--- config.mk ---
export PLATFORM = ihp-sg13g2
export DESIGN_NAME = fredkin_inverse
export DESIGN_NICKNAME = d
export VERILOG_FILES = /design/src/rtl/fredkin_pkg.sv /design/src/rtl/fredkin_popcount.sv /design/src/rtl/fredkin_inverse.sv
export SDC_FILE = /design/constraint.sdc
export NUM_CORES = 1
export LEC_CHECK = 0
export ABC_AREA = 1
export BUFFER_PORTS_ARGS = -buffer_cell sg13g2_buf_2
export CORE_ASPECT_RATIO = 1.2
export CORE_MARGIN = 20
export CORE_UTILIZATION = 50
export CTS_CLUSTER_DIAMETER = 120
export DETAILED_ROUTE_END_ITERATION = 10
export GPL_ROUTABILITY_DRIVEN = 0
export GPL_TIMING_DRIVEN = 0
export PLACE_DENSITY = 0.74
export SYNTH_ARGS = -nofsm -noshare
export SYNTH_HDL_FRONTEND = slang
export SYNTH_HIERARCHICAL = 1
export SYNTH_SLANG_ARGS = --single-unit
--- constraint.sdc ---
create_clock -name clk -period 3.4 [get_ports clk]
set_input_delay 0.34 -clock clk [delete_from_list [all_inputs] [get_ports clk]]
set_output_delay 0.34 -clock clk [all_outputs]
set_load 0.1 [all_outputs]
--- src/rtl/fredkin_pkg.sv ---
// Shared defaults and sizing helpers for the inverse Fredkin gate block.
package fredkin_pkg;

    // Default width of each data lane (P/Q/R and A/B/C).
    localparam int DEF_WIDTH = 32;

    // Default width of the beat and error statistics counters.
    localparam int DEF_CNT_W = 16;

    // Number of bits needed to hold the ones count of three lanes of the
    // given width: the count ranges from 0 to 3*width inclusive.
    function automatic int sum_width(input int width);
        return $clog2(3 * width + 1);
    endfunction

endpackage

--- src/rtl/fredkin_popcount.sv ---
// Counts the ones across a packed group of three data lanes.
module fredkin_popcount
    import fredkin_pkg::*;
#(
    parameter int WIDTH = DEF_WIDTH,
    localparam int SUM_W = sum_width(WIDTH)
) (
    input  logic [3*WIDTH-1:0] bits,
    output logic [SUM_W-1:0]   sum
);

    // Plain adder chain over every bit; SUM_W is wide enough for the worst case.
    always_comb begin
        sum = '0;
        for (int i = 0; i < 3 * WIDTH; i++) begin
            sum = sum + SUM_W'(bits[i]);
        end
    end

endmodule

--- src/rtl/fredkin_inverse.sv ---
// Inverse Fredkin (controlled swap) recovery with a two-stage elastic
// pipeline, ones-conservation checking and delivery statistics.
//
// Stage 1 holds the recovered triple together with the ones count of the
// incoming P/Q/R. Stage 2 holds the triple again together with a flag that
// says whether the recovered triple still carries the same number of ones.
// A controlled swap never changes the ones count, so any difference means
// the beat was corrupted (on purpose via err_inject, or by a real fault).
module fredkin_inverse
    import fredkin_pkg::*;
#(
    parameter int WIDTH = DEF_WIDTH,
    parameter int CNT_W = DEF_CNT_W
) (
    input  logic             clk,
    input  logic             rst_n,
    input  logic             in_valid,
    output logic             in_ready,
    input  logic [WIDTH-1:0] P,
    input  logic [WIDTH-1:0] Q,
    input  logic [WIDTH-1:0] R,
    input  logic             err_inject,
    output logic             out_valid,
    input  logic             out_ready,
    output logic [WIDTH-1:0] A,
    output logic [WIDTH-1:0] B,
    output logic [WIDTH-1:0] C,
    output logic             cons_err,
    input  logic             clr,
    output logic [CNT_W-1:0] beat_count,
    output logic [CNT_W-1:0] err_count
);

    localparam int SUM_W = sum_width(WIDTH);

    // Stage 1 registers.
    logic             s1_valid;
    logic [WIDTH-1:0] s1_a;
    logic [WIDTH-1:0] s1_b;
    logic [WIDTH-1:0] s1_c;
    logic [SUM_W-1:0] s1_sum;

    // Stage 2 registers, which are also the output registers.
    logic             s2_valid;
    logic [WIDTH-1:0] s2_a;
    logic [WIDTH-1:0] s2_b;
    logic [WIDTH-1:0] s2_c;
    logic             s2_err;

    // Combinational recovery of the incoming beat.
    logic [WIDTH-1:0] rec_a;
    logic [WIDTH-1:0] rec_b;
    logic [WIDTH-1:0] rec_c;

    // Ones counts of the incoming triple and of the stage 1 recovered triple.
    logic [SUM_W-1:0] in_sum;
    logic [SUM_W-1:0] s1_rec_sum;

    // Pipeline advance controls and output handshake.
    logic             adv1;
    logic             adv2;
    logic             out_fire;

    // Stage 2 may move when it is empty or its beat is being taken; stage 1
    // may move when it is empty or stage 2 makes room. in_ready follows
    // stage 1, so out_ready reaches in_ready through plain logic.
    assign adv2     = !s2_valid || out_ready;
    assign adv1     = !s1_valid || adv2;
    assign in_ready = adv1;
    assign out_fire = s2_valid && out_ready;

    // Undo the controlled swap: where P is set, Q and R were exchanged.
    // err_inject deliberately breaks bit 0 of B so the checker can be exercised.
    always_comb begin
        rec_a    = P;
        rec_b    = (P & R) | (~P & Q);
        rec_c    = (P & Q) | (~P & R);
        rec_b[0] = rec_b[0] ^ err_inject;
    end

    fredkin_popcount #(
        .WIDTH (WIDTH)
    ) u_in_popcount (
        .bits ({P, Q, R}),
        .sum  (in_sum)
    );

    fredkin_popcount #(
        .WIDTH (WIDTH)
    ) u_s1_popcount (
        .bits ({s1_a, s1_b, s1_c}),
        .sum  (s1_rec_sum)
    );

    // Stage 1: capture the recovered beat and the ones count of its source.
    always_ff @(posedge clk or negedge rst_n) begin
        if (!rst_n) begin
            s1_valid <= 1'b0;
            s1_a     <= '0;
            s1_b     <= '0;
            s1_c     <= '0;
            s1_sum   <= '0;
        end else if (adv1) begin
            s1_valid <= in_valid;
            if (in_valid) begin
                s1_a   <= rec_a;
                s1_b   <= rec_b;
                s1_c   <= rec_c;
                s1_sum <= in_sum;
            end
        end
    end

    // Stage 2: forward the triple and flag a change in the ones count.
    always_ff @(posedge clk or negedge rst_n) begin
        if (!rst_n) begin
            s2_valid <= 1'b0;
            s2_a     <= '0;
            s2_b     <= '0;
            s2_c     <= '0;
            s2_err   <= 1'b0;
        end else if (adv2) begin
            s2_valid <= s1_valid;
            if (s1_valid) begin
                s2_a   <= s1_a;
                s2_b   <= s1_b;
                s2_c   <= s1_c;
                s2_err <= (s1_rec_sum != s1_sum);
            end
        end
    end

    // Delivery statistics: beat count wraps, error count sticks at all ones,
    // and a clear overrides any increment in the same cycle.
    always_ff @(posedge clk or negedge rst_n) begin
        if (!rst_n) begin
            beat_count <= '0;
            err_count  <= '0;
        end else if (clr) begin
            beat_count <= '0;
            err_count  <= '0;
        end else if (out_fire) begin
            beat_count <= beat_count + 1'b1;
            if (s2_err && (err_count != {CNT_W{1'b1}})) begin
                err_count <= err_count + 1'b1;
            end
        end
    end

    assign out_valid = s2_valid;
    assign A         = s2_a;
    assign B         = s2_b;
    assign C         = s2_c;
    assign cons_err  = s2_err;

endmodule

After elaboration in Yosys (flattened, before gate mapping) --
Cells that the tools add are included.
Storage, ports and cells: output and inout port bits 131, flip-flop bits (word level) 234
Cells by class: reduce and logical (&&, ||, !) cells 11, muxes and demuxes 5, add/sub/neg operators 192, bitwise operators 8, equal/unequal tests 2
Operators with widths (number):
- 7-bit by 1-bit adder with 7-bit output | 188
- 32-bit bitwise AND | 4
- 16-bit two-way mux | 5
- 32-bit OR | 2
- 16-bit by 1-bit adder with 16-bit output, second input constant | 2
- 32-bit NOT | 1
- 16-bit != test, second input constant | 1
- 7-bit != test | 1
- 2-bit AND reduction | 3
- 1-bit by 1-bit adder with 2-bit output | 2
- 2-bit nonzero test | 2
- 1-bit logical AND | 2
- 1-bit logical NOT | 2
- 1-bit logical OR | 2
- 1-bit bitwise XOR | 1

Logic depth before layout (Yosys ltp) --
Gate-level depths: netlist of the first run.
depth after elaboration 96, mapped depth 48

By module --
The synthesis of the first run kept the hierarchy.
Modules (own cells, without submodules):
- fredkin_inverse | area an instance 18347.2 sq um, cells each 1018, instances 1
- fredkin_popcount | area an instance 6042.0 sq um, cells each 648, instances 2

Least setup slack after synthesis of the first run --
OpenSTA, ideal clock, no wires.
kind reg-to-reg, start point register s1_b[23], end point register s2_err (netlist: cons_err), setup time 0.131 ns, path slack 0.122 ns, clock period less this slack 3.278 ns, required time 3.269 ns, cell stages (with the launch flop) 37, path buffers 0, arrival time 3.148 ns, cell sequence dfrbpq_1 > xnor2_1 > xnor2_1 > nand2_2 > nand2_2 > xor2_1 > xor2_1 > nor2b_1 > nor2_2 > xnor2_1 > xnor2_1 > xor2_1 > xor2_1 > nand2_2 > nand2_2 > xnor2_1 > nand3_1 > and2_2 > nand2b_2 > nand3_1 > nand2_2 > nand2_1 > nand2_2 > xnor2_1 > nand2b_1 > nand2_2 > nand2_2 > nand2_2 > nand2_2 > nand2_2 > nand2_2 > nand2_2 > nor2b_2 > nor2b_2 > xor2_1 > nor4_1 > a22oi_1
Between the ends: word-level cells in the longest chain between the ends 42
RTL lines:
- start: declaration | line fredkin_inverse.sv:39 | logic [WIDTH-1:0] s1_b;
- start signal: assignment | line fredkin_inverse.sv:107 | s1_b <= rec_b;
- 7-bit by 1-bit adder with 7-bit output (41 in series) | line fredkin_popcount.sv:16 | sum = sum + SUM_W'(bits[i]);
- named net s1_rec_sum[6] | line fredkin_inverse.sv:57 | logic [SUM_W-1:0] s1_rec_sum;
- 7-bit != test | line fredkin_inverse.sv:128 | s2_err <= (s1_rec_sum != s1_sum);
- end signal: assignment | line fredkin_inverse.sv:128
- end: declaration | line fredkin_inverse.sv:48 | logic s2_err;
The timed path passes the listed nets, and every way through them passes these cells. A chain may end at the register's enable or synchronous reset.

Final worst setup path of the first run --
Ends and elaborated chain as after synthesis.

==> key figures, run 1 <==
Global routing
  – Metal3 Use GR: 17.7%
  – Number of global-route vias before repair: 15300
  – GRT Max-Usage Layer: Metal2
  – Global-route wire length before repair: 112 mm
  – Remaining Overflow, GRT: 0
  – Metal4 global-route usage: 0.983%
  – Largest net degree at the start of global routing: 9
  – GRT Util Overall: a little under an eighth
  – Initial antenna violation count: 0
  – Metal2 usage: 30.5%

Synthesis
  – XOR/XNOR Fraction of Synth Area: 12.4%
  – Post-synthesis simple-gate area fraction: 28.8%
  – Compound-Gate Fraction of Synth Area: 9.86%
  – Post-synth top cells: 373 x nand2_1, 328 x inv_1, 234 x dfrbpq_1
  – Netlist Area Pre-Place: slightly above 0.03 mm²
  – Count of cell types in the netlist: 31
  – Mux cell area share after synthesis: 4.11%
  – Post-synth top area share: 37.7%
  – Main combinational cell family by area after synthesis: simple AND/OR/NAND/NOR gates
  – Total number of yosys warnings: 5
  – Post-synthesis sequential area ratio: 37.7%
  – Most numerous cell in the Yosys netlist: nand2_1
  – Gate Count Post-Synth: 2314
  – Synth Register Bits: 234
  – Syn_area_per_cell: 13.2 µm²
  – Syn Nets: 2416
  – Synth Flop Type: dfrbpq_1
  – Area contributors post-synth: dfrbpq_1 38%, xnor2_1 9.0%, nand2_1 8.9%, inv_1 5.9%, a21oi_1 5.6%
  – Area leader, netlist: dfrbpq_1

Drt
  – Post-route DRC: 0
  – Via density per instance: 6.11
  – WL/cell: 28.2 µm
  – Antenna-violating nets left: 0
  – Vias: 16900
  – Drt initial violations: 1193
  – Detailed-router iteration count before antenna repair: 5
  – Final WL: 77.9 mm

Critical path
  – Top cell by count, worst path: nand3_1
  – Startpoint Class: flip-flop
  – CP endpoint kind: flip-flop
  – Data arrival, critical path: ~4100 ps
  – Internal reg-to-reg setup slack: -480 ps
  – Critical path class: flip-flop to flip-flop
  – Critical Path RT: 3580 ps
  – Crit Path Max Fanout: 3
  – Worst path max stage delay: 220 ps
  – Worst setup path startpoint: s1_b[23]
  – Slowest stage cell, crit path: nand3_1
  – R2r startpoint: s1_b[23]

Floorplan
  – Die H: between 300 and 400 µm
  – Core Region: 0.0594 mm²
  – Tap Cells: 0
  – Rows: 70
  – Die width: 265 µm
  – Top Ports: 233
  – Die footprint: between 0.08 and 0.09 mm²
  – Initial Util: slightly above 50%

Run status
  – Status: complete, but fails checks
  – Failing checks: setup timing

STA
  – Max-fanout violation count: 0
  – Fin crit share: 114%
  – FMAX: 258 MHz
  – RSZ-0062 raised after global routing: true
  – Hold Fails Final Rpt: 0
  – Worst Tran Pin Value: 375 ps
  – Max_slew headroom: 85.0%
  – Fin. max-slew vios: 0
  – Period minus WS final: 3880 ps
  – Layout Skew: ~5.4 ps
  – Setup ws final: -477 ps
  – Final number of setup-violating endpoints: 4

Flow run
  – Max-cap viol count: 0

Clocking
  – Clock transition at path regs: 30 ps
  – Clock Path Buffers: 3
  – Clock latency on the worst-skew pair: 300 ps
  – Clock Sink Count: roughly 230
  – # hold bufs at CTS: 0
  – TritonCTS clock tree: done
  – Root buffer cell: buf_8
  – Cts bufs inserted: 39
  – H-tree depth: 3

Min path
  – HP Start: out_ready
  – Worst hold path type: primary input to flip-flop

Placed design
  – DP HPWL: 64.9 mm
  – Port-buffer cells: 231
  – Placed cell areas: 0.0331 mm²

Layout
  – Share of cells above drive strength 1: 16.3%
  – Layout net count: 2862
  – Number of inserted diodes: 0
  – Synth-to-Final Area Change: 17.3%
  – Final instance area: 0.0357 mm²
  – Fillers: 3202
  – Post-Route Utilization: 60.1%
## cell usage in the layout, fill, tap and decap left out, drive strengths merged
| cell type | count |
|---|---|
| a21o | 4 |
| a21oi | 195 |
| a22oi | 1 |
| and2 | 24 |
| buf | 494 |
| dfrbpq | 234 |
| inv | 334 |
| mux2 | 69 |
| nand2 | 458 |
| nand2b | 75 |
| nand3 | 167 |
| nand4 | 10 |
| nor2 | 214 |
| nor2b | 56 |
| nor3 | 30 |
| nor4 | 1 |
| o21ai | 124 |
| or2 | 12 |
| xnor2 | 188 |
| xor2 | 72 |
## worst paths after layout
check	endpoint	cells past startpoint
max in group asynchronous	beat_count[15]	6
setup reg to reg	cons_err	37
setup / recovery	cons_err	37
min in group asynchronous	s1_b[30]	3
hold reg to reg	C[11]	2
hold / removal	beat_count[0]	3
## cells by family after synthesis
family	Yosys count
simple gates	1047
buf+inv	380
compound gates	324
xor+xnor	260
flops	234
mux	69
## registers in the layout (all words and copies together) (netlist names)
signal,flops
A,32
B,32
C,32
s1_a,32
s1_b,32
s1_c,32
beat_count,16
err_count,16
s1_sum,7
cons_err,1
out_valid,1
s1_valid,1
## per-stage QoR
stage,std cells,setup slack [ps],hold WS (ps),setup TNS (ps)
finish,2762,-477,251,-758
global route,2762,-803,212,-2040
CTS,2713,-348,222,-348
detailed placement,2629,-527,281,-1670
global placement,2545,-403,278,-6290
floorplan,2314,122,279,0
## layer usage
metal   up-vias  wire [µm]
Metal2     7799      39700
Metal1     8373          -
Metal3      709      32200
Metal4        5       6010
Metal5        -         66
## critical path, delay by kind of cell, from the launching register on
kind | cells | cell delay [ps]
DFF | 1 | 200
and+or+nand+nor | 27 | 2440
AOI/OAI and AO/OA | 2 | 200
buffers and inverters | 3 | 150
xor gates and xnor gates | 5 | 770
## what timing repair did
action	CTS	global route
cloned	0	0
resized for setup	7	22
setup endpoints to repair	3	7
setup buffers	41	49
pin swaps	48	67
## layout make-up
type | instances | area, µm² | area share [%]
sequential | 234 | 11500 | 32.1
timing repair buffer | 405 | 3450 | 9.66
inverter | 333 | 1820 | 5.11
clock inverter | 1 | 5.44 | 0.0152
multi-input combinational | 1700 | 16900 | 47.3
buffer | 47 | 372 | 1.04
clock buffer | 42 | 1710 | 4.79
Power of run 1 is not shown: default switching activity piles up to over one toggle a cycle in this logic, so the estimate is an artifact.
==> run 2, diff against run 1 <==
--- a/config.mk
+++ b/config.mk
@@ -7,14 +7,13 @@
 export LEC_CHECK = 0
 export ABC_AREA = 1
 export BUFFER_PORTS_ARGS = -buffer_cell sg13g2_buf_2
+export CAP_MARGIN = 20
 export CORE_ASPECT_RATIO = 1.2
 export CORE_MARGIN = 20
-export CORE_UTILIZATION = 50
+export CORE_UTILIZATION = 37
 export CTS_CLUSTER_DIAMETER = 120
 export DETAILED_ROUTE_END_ITERATION = 10
-export GPL_ROUTABILITY_DRIVEN = 0
 export GPL_TIMING_DRIVEN = 0
-export PLACE_DENSITY = 0.74
 export SYNTH_ARGS = -nofsm -noshare
 export SYNTH_HDL_FRONTEND = slang
 export SYNTH_HIERARCHICAL = 1
==> run 2 against run 1 <==
  * The flow still finishes with violations (setup timing)
  * Critical path depth is the same
  * Setup slack better by 26 ps
  * Core utilization shrank 16 points
  * Non-clock buffer count shrank 21
  * Wire length up 2.9%
  * Final cell count down 0.69%
  * Maximum frequency increased by 0.67%
  * Clock skew grew 3.7 ps
  * Worst hold slack better by 34 ps
  * Critical path type unchanged
==> key figures, run 2 (synthesis gave the netlist of run 1 again) <==
Clocking
  – Clock latency on the worst-skew pair: 270 ps (was 300 ps)
  – TritonCTS clock tree: done (unchanged)
  – H-tree depth: 3 (unchanged)
  – Clock Sink Count: 234 (unchanged)
  – Root buffer cell: buf_16 (was buf_8)
  – Clock Path Buffers: 3 (unchanged)
  – Cts bufs inserted: 39 (unchanged)
  – Clock transition at path regs: 30 ps (about the same)

Global routing
  – Largest net degree at the start of global routing: 9 (unchanged)
  – Initial antenna violation count: 0 (unchanged)
  – Global-route wire length before repair: 115 mm (was 112 mm)
  – Remaining Overflow, GRT: 0 (unchanged)
  – GRT Util Overall: 9.58% (was 12.0%)
  – Number of global-route vias before repair: 15400 (was 15300)

Placed design
  – Placed cell areas: 0.0331 mm² (about the same)
  – DP HPWL: 67.5 mm (was 64.9 mm)
  – RePlAce Congestion: 0.553
  – Placed cells: 2628 (was 2629)
  – Port-buffer cells: 231 (unchanged)
  – Pre-CTS setup slack: -581 ps (was -527 ps)

Drt
  – WL Metal4: 4.70 mm (was 6.01 mm)
  – Via density per instance: 5.94 (was 6.11)
  – Metal2 WL: 38.6 mm (was 39.7 mm)
  – Detailed-router iteration count before antenna repair: 5 (unchanged)
  – Antenna-violating nets left: 0 (unchanged)
  – WL/cell: 29.2 µm (was 28.2 µm)
  – WL Metal3: 36.9 mm (was 32.2 mm)
  – Drt initial violations: 843 (was 1193)
  – Final WL: 80.2 mm (was 77.9 mm)
  – Vias: 16300 (was 16900)
  – Post-route DRC: 0 (unchanged)

STA
  – Worst Tran Pin Value: 432 ps (was 375 ps)
  – Period minus WS final: 3850 ps (was 3880 ps)
  – Layout Skew: 9.09 ps (was 5.38 ps)
  – Max-fanout violation count: 0 (unchanged)
  – Max_slew headroom: 82.8% (was 85.0%)
  – Final number of setup-violating endpoints: 5 (was 4)
  – Fin crit share: 113% (was 114%)
  – Fin. max-slew vios: 0 (unchanged)
  – Hold Fails Final Rpt: 0 (unchanged)
  – Setup ws final: -451 ps (was -477 ps)
  – RSZ-0062 raised after global routing: true (unchanged)
  – FMAX: 260 MHz (was 258 MHz)

Critical path
  – Critical Path RT: 3530 ps (was 3580 ps)
  – Worst R2R Path Depth: 37 (unchanged)
  – Top cell by count, worst path: nand2_2 (was nand3_1)
  – Worst path max stage delay: 190 ps (was 220 ps)
  – CP endpoint kind: flip-flop (unchanged)
  – Slowest stage cell, crit path: dfrbpq_2 (was nand3_1)
  – Startpoint Class: flip-flop (unchanged)
  – Data arrival, critical path: 3980 ps (was 4060 ps)
  – Crit Path Max Fanout: 4 (was 3)
  – Critical path class: flip-flop to flip-flop (unchanged)

Layout
  – Number of inserted diodes: 0 (unchanged)
  – Commonest non-fill, non-tap cells in the layout: 362 x nand2_1, 330 x inv_1, 239 x buf_2 (was 366 x nand2_1, 328 x inv_1, 243 x buf_2)
  – Share of cells above drive strength 1: 16.7% (was 16.3%)
  – Synth-to-Final Area Change: 17.5% (was 17.3%)
  – Final instance area: 0.0358 mm² (was 0.0357 mm²)
  – Finished Layout Cells: 2743 (was 2762)
  – Commonest non-fill, non-tap cell in the layout: nand2_1 (unchanged)
  – Layout net count: 2841 (was 2862)
  – Fillers: 4996 (was 3202)

Run status
  – Status: complete, but fails checks (unchanged)
  – Failing checks: setup timing (unchanged)

Flow run
  – Max-cap viol count: 0 (unchanged)

Floorplan
  – Tap Cells: 0 (unchanged)
  – Core Region: 0.0811 mm² (was 0.0594 mm²)
  – Die width: 302 µm (was 265 µm)
  – Top Ports: 233 (unchanged)
  – Die footprint: 0.107 mm² (was 0.0823 mm²)
  – Rows: 82 (was 70)
  – Die H: 354 µm (was 310 µm)
  – Initial Util: 37.5% (was 51.2%)

Min path
  – Hold Path Depth: 2 (was 3)
  – Worst hold path type: flip-flop to flip-flop (was primary input to flip-flop)
## run 2: cell count changes in the layout (fill, tap and decap cells not counted), sizes merged
cell | previous run | this run
inv | 334 | 337
buf | 494 | 472
## run 2: critical path, delay by kind of cell (launching register included)
family                 cells  cell delay (ps)
AND/OR/NAND/NOR           24             1810
XOR/XNOR                  11             1530
flip-flops                 1              190
buffers and inverters      1              120
AO/OA/AOI/OAI              1               80
## run 2: area by class of cell
class	instances	area (µm²)	area share [%]
plain buffers	47	372	1.04
inverters	333	1820	5.10
repair buffers	384	3300	9.24
flip-flops and latches	234	11500	32.1
multi-input cells	1700	16900	47.2
clock inverters	4	25.4	0.0711
clock buffers	41	1860	5.20
## run 2: stage by stage
step	utilization, %	setup TNS (ps)	hold WS [ps]
after global placement	40.1	-25970	278
after global routing	44.1	-2300	249
final	44.1	-1050	284
after CTS	43.7	-314	245
after detailed placement	40.9	-1390	281
after floorplan	-	0	279
## run 2: repair_timing
action,4_1_cts,5_1_grt
setup buffers,42,28
pin swaps,53,66
resized for setup,22,17
setup endpoints to repair,1,6
hold buffers,0,0
## run 2: path summary, 6_finish.rpt
| kind | from | end | slack [ps] |
|---|---|---|---|
| setup / recovery | s1_b[23] | cons_err | -450 |
| hold / removal | B[9] | B[9] | 280 |
| setup reg to reg | s1_b[23] | cons_err | -450 |
| hold reg to reg | B[9] | B[9] | 280 |
| max in group asynchronous | rst_n | A[8] | 1790 |
| min in group asynchronous | rst_n | s1_c[18] | 540 |
## run 2: metal layers
metal	up-vias	share of wire [%]	GRT usage (%)
Metal1	8330	-	-
Metal2	7416	48	22.4
Metal3	557	46	16.0
Metal4	4	5.9	0.459
Metal5	-	0.056	0
Power of run 2 is left out for the same reason.
